===== src/rtl/mem_io_arbiter.sv =====
// Single-port data-memory arbiter for N requesters: round-robin or fixed
// priority, channel locking for bursts, and read returns tagged per channel.
module mem_io_arbiter #(
   parameter int unsigned N_CH   = 2,
   parameter int unsigned ADDR_W = 19,
   parameter int unsigned DATA_W = 8,
   parameter int unsigned RD_LAT = 1,
   parameter int unsigned RR_EN  = 1
) (
   input  logic                       clk,
   input  logic                       rst,
   input  logic                       enable,
   input  logic [N_CH-1:0]            req,
   input  logic [N_CH-1:0]            we,
   input  logic [N_CH-1:0]            lock,
   input  logic [N_CH*ADDR_W-1:0]     addr,
   input  logic [N_CH*DATA_W-1:0]     wdata,
   output logic [N_CH-1:0]            gnt,
   output logic [N_CH-1:0]            rvalid,
   output logic [DATA_W-1:0]          rdata,
   output logic [ADDR_W-1:0]          mem_addr,
   output logic [DATA_W-1:0]          mem_wdata,
   output logic                       mem_wren,
   input  logic [DATA_W-1:0]          mem_rdata,
   output logic [$clog2(N_CH)-1:0]    owner,
   output logic                       busy
);

   localparam int unsigned CH_W = $clog2(N_CH);

   logic [CH_W-1:0]   rr_ptr_q, rr_ptr_d;
   logic              lock_vld_q, lock_vld_d;
   logic [CH_W-1:0]   lock_own_q, lock_own_d;
   logic [CH_W-1:0]   owner_q, owner_d;
   logic [RD_LAT-1:0] tag_vld_q, tag_vld_d;
   logic [CH_W-1:0]   tag_ch_q [RD_LAT];
   logic [CH_W-1:0]   tag_ch_d [RD_LAT];

   logic              win_vld;
   logic [CH_W-1:0]   win;

   // Winner: a still-requesting lock owner first, else a search from the pointer.
   always_comb begin
      int unsigned idx;
      win_vld = 1'b0;
      win     = '0;
      idx     = 0;
      if (rst && enable) begin
         if (lock_vld_q && req[lock_own_q]) begin
            win_vld = 1'b1;
            win     = lock_own_q;
         end else begin
            for (int unsigned k = 0; k < N_CH; k++) begin
               idx = (RR_EN != 0) ? 32'(rr_ptr_q) + k : k;
               if (idx >= N_CH) idx = idx - N_CH;
               if (!win_vld && req[idx]) begin
                  win_vld = 1'b1;
                  win     = CH_W'(idx);
               end
            end
         end
      end
   end

   always_comb begin
      gnt       = '0;
      mem_addr  = '0;
      mem_wdata = '0;
      mem_wren  = 1'b0;
      if (win_vld) begin
         gnt[win]  = 1'b1;
         mem_addr  = addr[32'(win) * ADDR_W +: ADDR_W];
         mem_wdata = wdata[32'(win) * DATA_W +: DATA_W];
         mem_wren  = we[win];
      end
   end

   always_comb begin
      rvalid = '0;
      if (tag_vld_q[RD_LAT-1]) rvalid[tag_ch_q[RD_LAT-1]] = 1'b1;
   end

   assign rdata = mem_rdata;
   assign busy  = |tag_vld_q;
   assign owner = owner_q;

   // No grant (enable low or nobody eligible) always drops the lock.
   always_comb begin
      rr_ptr_d   = rr_ptr_q;
      owner_d    = owner_q;
      lock_vld_d = 1'b0;
      lock_own_d = lock_own_q;
      if (win_vld) begin
         rr_ptr_d   = (32'(win) + 1 == N_CH) ? '0 : win + 1'b1;
         owner_d    = win;
         lock_vld_d = lock[win];
         lock_own_d = win;
      end
      tag_vld_d[0] = win_vld && !we[win];
      tag_ch_d[0]  = win;
      for (int unsigned i = 1; i < RD_LAT; i++) begin
         tag_vld_d[i] = tag_vld_q[i-1];
         tag_ch_d[i]  = tag_ch_q[i-1];
      end
   end

   always_ff @(posedge clk) begin
      if (!rst) begin
         rr_ptr_q   <= '0;
         lock_vld_q <= 1'b0;
         lock_own_q <= '0;
         owner_q    <= '0;
         tag_vld_q  <= '0;
         for (int unsigned i = 0; i < RD_LAT; i++) tag_ch_q[i] <= '0;
      end else begin
         rr_ptr_q   <= rr_ptr_d;
         lock_vld_q <= lock_vld_d;
         lock_own_q <= lock_own_d;
         owner_q    <= owner_d;
         tag_vld_q  <= tag_vld_d;
         tag_ch_q   <= tag_ch_d;
      end
   end

endmodule


===== config.mk =====
export PLATFORM = asap7
export DESIGN_NAME = mem_io_arbiter
export DESIGN_NICKNAME = d
export VERILOG_FILES = /design/src/rtl/mem_io_arbiter.sv
export SDC_FILE = /design/constraint.sdc
export NUM_CORES = 1
export LEC_CHECK = 0
export ABC_AREA = 0
export ABC_CLOCK_PERIOD_IN_PS = 256
export BUFFER_PORTS_ARGS = -buffer_cell BUFx2_ASAP7_75t_R
export CAP_MARGIN = 0
export CORE_ASPECT_RATIO = 2
export CORE_MARGIN = 1
export CORE_UTILIZATION = 35
export CORNER = BC
export DETAILED_ROUTE_END_ITERATION = 12
export PLACE_DENSITY = 0.84
export SYNTH_ARGS = -nofsm -noshare
export SYNTH_HDL_FRONTEND = slang
export SYNTH_SLANG_ARGS = --single-unit

===== constraint.sdc =====
# times in ps, capacitances in fF
create_clock -name clk -period 256 [get_ports clk]
set_input_delay 25.6 -clock clk [delete_from_list [all_inputs] [get_ports clk]]
set_output_delay 25.6 -clock clk [all_outputs]
set_load 0.5 [all_outputs]

==> results of run 1 <==
[layout by cell type (no fill, tap or decap), drive strengths merged]
cell type  netlist  routed
OA21             2       2
AOI21            1       1
AOI221           1       1
DFFHQN           5       5
AO221           28      28
BUF             31     104
NOR2             1       1
INV              8       8
AND3            31      31
AO21             1       1
OA211            5       5
NAND2            1       1
AND4            28      28
AND2             4       4
AO33             1       1
OAI21            1       1
[sequential cells by signal, summed over array words and instances, names as in the netlist]
signal,cells
busy,1
lock_vld_q,1
owner,1
rr_ptr_q,1
tag_ch_q,1
[power breakdown]
group          total [mW]  leakage, nW  internal (mW)  switching (mW)
clock              0.0318        0.174         0.0204          0.0113
combinational      0.0939         12.9         0.0495          0.0443
sequential         0.0332        0.816         0.0319         0.00133
[path summary, 6_finish.rpt]
path / cells past startpoint / start / end
hold / removal: 3 / rst / rr_ptr_q$_SDFFE_PN0P_
hold reg to reg: 1 / rr_ptr_q$_SDFFE_PN0P_ / rr_ptr_q$_SDFFE_PN0P_
setup reg to reg: 4 / rr_ptr_q$_SDFFE_PN0P_ / owner$_SDFFE_PN0P_
setup / recovery: 6 / rr_ptr_q$_SDFFE_PN0P_ / mem_addr[18]
[metal layers]
layer  global-route usage  vias up  share of wire
M7                      0        -              0
M1                      -      746              -
M5                 0.0601        0           0.14
M3                  0.148      166           0.47
M2                  0.128      977           0.28
M4                 0.0237       70           0.10
M6                      0        0              0
[stage by stage]
stage	hold WS, ps	power (mW)	cell area, sq um
2_1_floorplan	26.7	0.0990	16.5
3_3_place_gp	44.0	0.127	23.3
3_5_place_dp	44.6	0.128	23.3
4_1_cts	17.1	0.159	23.6
5_1_grt	18.3	0.164	23.6
6_report	16.8	0.159	23.6
[synthesized netlist by cell type]
library cell / number / share of area
AND2x2: 2 / 0.011
AND2x4: 2 / 0.018
AND3x1: 30 / 0.16
AND3x2: 1 / 0.0062
AND4x1: 20 / 0.12
AND4x2: 8 / 0.056
AO21x2: 1 / 0.0062
AO221x1: 21 / 0.19
AO221x2: 7 / 0.068
AO33x2: 1 / 0.0088
AOI21x1: 1 / 0.0071
AOI221x1: 1 / 0.012
BUFx2: 22 / 0.097
BUFx3: 4 / 0.021
BUFx4f: 1 / 0.0071
BUFx6f: 4 / 0.035
DFFHQNx1: 5 / 0.088
INVx1: 7 / 0.019
INVx2: 1 / 0.0035
NAND2x2: 1 / 0.0088
NOR2x1: 1 / 0.0053
OA211x2: 5 / 0.035
OA21x2: 2 / 0.012
OAI21x1: 1 / 0.0071
[cells by family (layout without fill, tap and decap cells)]
family	after synthesis	in the layout
AND/OR/NAND/NOR	65	65
buffers and inverters	39	112
flip-flops	5	5
AO/OA/AOI/OAI	40	40
[worst reg2reg max path: cells and delay by family (launching register included)]
family / cells / stage delay [ps]
simple gates: 2 / 61
compound gates: 2 / 63
flops: 1 / 40
[cell type report]
type / count / area (sq um)
inverter: 8 / 0.365
fill: 283 / 21.8
clock buffer: 4 / 0.292
timing repair buffer: 100 / 7.41
sequential: 5 / 1.46
tap: 70 / 2.04
multi-input combinational: 105 / 12.1
==> impl_metrics.csv, run 1 <==
group,metric,value,unit
outcome,status,"finished clean",
setup_path,cp_max_fo,25,
floorplanning,die_y,11.7,um
clock_network,path_clk_slew,8,ps
setup_path,slowest_delay,40,ps
synth,synthCells,149,
floorplanning,io-pin-count,113,
clock_network,hold_buffers,0,
layout,fin_util,0.520,
flow_run,maxCapViolCount,0,
detailed_routing,drc_errors,0,
setup_path,crit_required,230,ps
pwr,p_per_area,6730,nW/um^2
layout,nets,294,
setup_path,crit_path_end_kind,"primary output",
synth,synth.avg_cell_area,0.111,sq um
timing,fin_skew,0.649,ps
clock_network,clock-root-buffer,"BUFx2",
timing,min_period_over_period,0.901,
timing,setup_ws,25.4,ps
global_routing,grt_pass1_wl,812,um
timing,finalHoldViolCount,0,
setup_path,reg2reg_slack,84,ps
synth,syn_area,16.5,sq um
pwr,cellLeakagePower,13.9,nW
global_routing,grtUsageTotal,0.0735,
timing,fin_crit,231,ps
layout,drive_above_1_share,0.608,
synth,yosys_warnings,1,
detailed_routing,ant_nets,0,
synth,synthXorXnorAreaFrac,0,
setup_path,worst-setup-path-type,"register to primary output",
detailed_routing,wl_m2,147,um
setup_path,slowest_stage,"DFFHQNx1",
layout,syn_to_final_growth,42.9,%
setup_path,cp_cell_sequence,"AND2x4, AO21x2, BUFx3, AND4x1, AO221x1, BUFx2",
setup_path,critPathTopFamily,"compound AO/OA/AOI/OAI gates",
clock_network,cts_made_buffers,3,
synth,synth_compound_area_frac,0.342,
placed_design,gp_congestion,0.515,
clock_network,cts_tree,"built",
synth,ys_ff_latch,5,
clock_network,postCtsSetupRepairBufs,0,
setup_path,crit_buf_inv,2,
layout,antennaDiodeCount,0,
floorplanning,dieWidth,6.86,um
global_routing,grt_overflow,0,
detailed_routing,drtIter0Drc,116,
min_path,min_path_type,"input pin to register",
floorplanning,die_area,80.4,sq um
placed_design,dp_cells,288,
clock_network,clock-sinks,5,
floorplanning,std_cell_rows,35,
synth,synth_adder_area_share,0,
floorplanning,core,45.4,sq um
detailed_routing,wl_m3,247,um
setup_path,cp_data_arrival_time,205,ps
global_routing,grt_start_max_net_pins,45,
layout,fin_cells,292,
clock_network,cts_buffer_depth,2,
timing,max_freq,4340,MHz
placed_design,place_hpwl,402,um
timing,report.final.slew_viol_count,0,
pwr,ir_drop,0.00147,V
timing,worst_pin_slew,84.6,ps
timing,setup_viol,0,
timing,rsz0062_at_grt,"false",
placed_design,dp_slack,55.2,ps
floorplanning,initial_core_util,0.364,
detailed_routing,dr.pass1.iters,4,
placed_design,io_buffers,96,
timing,tns,0,ps
detailed_routing,drt_wl_total,521,um
synth,seq_area_frac_synth,0.0882,
detailed_routing,wire_per_inst,1.78,um
timing,maxSlewHeadroom,0.735,
synth,synth_comb_area_leader,"simple AND/OR/NAND/NOR gates",
detailed_routing,vias,1959,
synth,ys_types,24,
global_routing,grt_pass1_vias,1873,
synth,synth_nets,220,
synth,synth-simple-area-share,0.387,
setup_path,start_kind,"register",
clock_network,htree_levels,1,
clock_network,ctsResizeCount,0,
clock_network,clock_latency,25,ps
detailed_routing,via_per_inst,6.71,
detailed_routing,wl_m4,52,um
(Power assumes the default switching activity.)
==> run 2, diff against run 1 <==
CORE_ASPECT_RATIO = default   (was 2)
==> run 2 against run 1 <==
- total power about the same
- core utilization down 2.0 points
- combinational power down 1%
- setup slack worse by 5.9 ps
- final cell count down 6.8%
- count of clock-buffer cells in the layout unchanged
- critical endpoint is now mem_wren
- sequential share of layout area up 0.17 points
- global-route usage down 0.15 points
- first-iteration DRC count down 55%
==> impl_metrics.csv, run 2 (synthesis results as in run 1) <==
group,metric,value,unit
global_routing,grt_pass1_vias,1788,
timing,finalHoldViolCount,0,
detailed_routing,wire_per_inst,1.84,um
timing,report.final.slew_viol_count,0,
setup_path,reg2reg_slack,73,ps
setup_path,r2r_end,"owner$_SDFFE_PN0P_",
detailed_routing,drc_errors,0,
layout,layout_commonest_cell,"BUFx2",
clock_network,htree_levels,1,
floorplanning,die_area,78.7,sq um
pwr,cellLeakagePower,13.8,nW
min_path,holdCritStartpoint,"rst",
flow_run,maxCapViolCount,0,
setup_path,start_kind,"register",
setup_path,crit_required,230,ps
timing,setup_ws,19.5,ps
detailed_routing,wl_m4,83,um
timing,maxSlewHeadroom,0.756,
setup_path,r2r_start,"rr_ptr_q$_SDFFE_PN0P_",
timing,fin_skew,1.01,ps
setup_path,worst-setup-path-type,"register to primary output",
placed_design,io_buffers,96,
pwr,finalPower,159,uW
global_routing,grt_pass1_wl,751,um
timing,fin_crit,236,ps
timing,rsz0062_at_grt,"false",
clock_network,cts_buffer_depth,2,
timing,setup_viol,0,
floorplanning,die_y,8.87,um
layout,nets,294,
placed_design,gp_congestion,0.523,
detailed_routing,drtIter0Drc,52,
setup_path,cp_max_fo,18,
placed_design,place_hpwl,382,um
global_routing,grtUsageTotal,0.0720,
setup_path,cp_cell_sequence,"AND2x4, AO21x2, BUFx3, OA211x2, OA21x2, BUFx2",
detailed_routing,wl_m2,161,um
layout,nFillCells,273,
global_routing,grt_overflow,0,
clock_network,clock-root-buffer,"BUFx2",
layout,stdcell_area,23.0,sq um
detailed_routing,vias,1953,
timing,worst_pin_slew,78.1,ps
floorplanning,std_cell_rows,25,
detailed_routing,ant_nets,0,
clock_network,hold_buffers,0,
min_path,holdPathStages,3,
setup_path,slowest_delay,40,ps
layout,antennaDiodeCount,0,
detailed_routing,via_per_inst,7.18,
clock_network,postCtsSetupRepairBufs,0,
timing,max_freq,4230,MHz
timing,tns,0,ps
placed_design,dp_slack,50.2,ps
global_routing,grt_start_max_net_pins,36,
outcome,status,"finished clean",
placed_design,dpl_cell_area,22.7,sq um
floorplanning,io-pin-count,113,
layout,fin_util,0.500,
setup_path,worst_r2r_path_depth,4,
timing,min_period_over_period,0.924,
detailed_routing,wl_m3,209,um
setup_path,cp_data_arrival_time,211,ps
layout,syn_to_final_growth,39.0,%
detailed_routing,drt_wl_total,501,um
layout,layout_common_cells,"BUFx2 (100), AND3x1 (30), AO221x1 (21)",
clock_network,clock_latency,26,ps
setup_path,crit_path_end_kind,"primary output",
clock_network,ctsResizeCount,0,
timing,worst_hold_slack,15.5,ps
floorplanning,dieWidth,8.87,um
setup_path,slowest_stage,"DFFHQNx1",
layout,drive_above_1_share,0.608,
detailed_routing,dr.pass1.iters,4,
clock_network,clock-sinks,5,
clock_network,cts_made_buffers,3,
min_path,hold_path_end,"rr_ptr_q$_SDFFE_PN0P_",
placed_design,dp_cells,268,
pwr,ir_drop,0.00164,V
min_path,min_path_type,"input pin to register",
clock_network,cts_tree,"built",
floorplanning,core,45.9,sq um
floorplanning,initial_core_util,0.360,
pwr,p_per_area,6920,nW/um^2
clock_network,path_clk_slew,9,ps
layout,fin_cells,272,
run 2: changes by cell type in the layout (fill, tap and decap cells not counted):
cell    previous run  this run
BUFx3              3         4
BUFx6f             1         0
run 2: worst max-delay path by stage:
stage / start / endpoint / slack, ps / cells after the start
floorplan: rr_ptr_q$_SDFFE_PN0P_ / gnt[1] / 85 / 6
global placement: rr_ptr_q$_SDFFE_PN0P_ / mem_wdata[2] / 54 / 5
detailed placement: rr_ptr_q$_SDFFE_PN0P_ / mem_addr[10] / 50 / 5
CTS: rr_ptr_q$_SDFFE_PN0P_ / mem_addr[11] / 21 / 5
global route: rr_ptr_q$_SDFFE_PN0P_ / mem_wdata[2] / 11 / 5
finish: rr_ptr_q$_SDFFE_PN0P_ / mem_wren / 20 / 6
run 2: routing by layer:
metal	GRT usage	up-vias
M7	0	-
M6	0.00171	0
M5	0.0343	4
M4	0.0476	57
M3	0.131	194
M2	0.141	952
M1	-	746
run 2: worst max-delay path, delay by kind of cell (launching register included):
| family | cells | cell delay [ps] |
|---|---|---|
| simple gates | 1 | 19 |
| buf+inv | 2 | 43 |
| flops | 1 | 40 |
| compound gates | 3 | 77 |
run 2: layout make-up:
class / count / area, sq um / area share
multi-input cells: 105 / 12.1 / 0.525
repair buffers: 100 / 7.35 / 0.320
flip-flops and latches: 5 / 1.46 / 0.0635
well taps: 50 / 1.46 / 0.0635
inverters: 8 / 0.365 / 0.0159
clock buffers: 4 / 0.292 / 0.0127
run 2: power breakdown:
part	switching, mW	leakage (nW)	total, mW	internal [mW]
Combinational	0.0438	12.8	0.0930	0.0492
Clock	0.0123	0.174	0.0328	0.0205
Sequential	0.00133	0.816	0.0332	0.0319
Total	0.0575	13.8	0.159	0.101
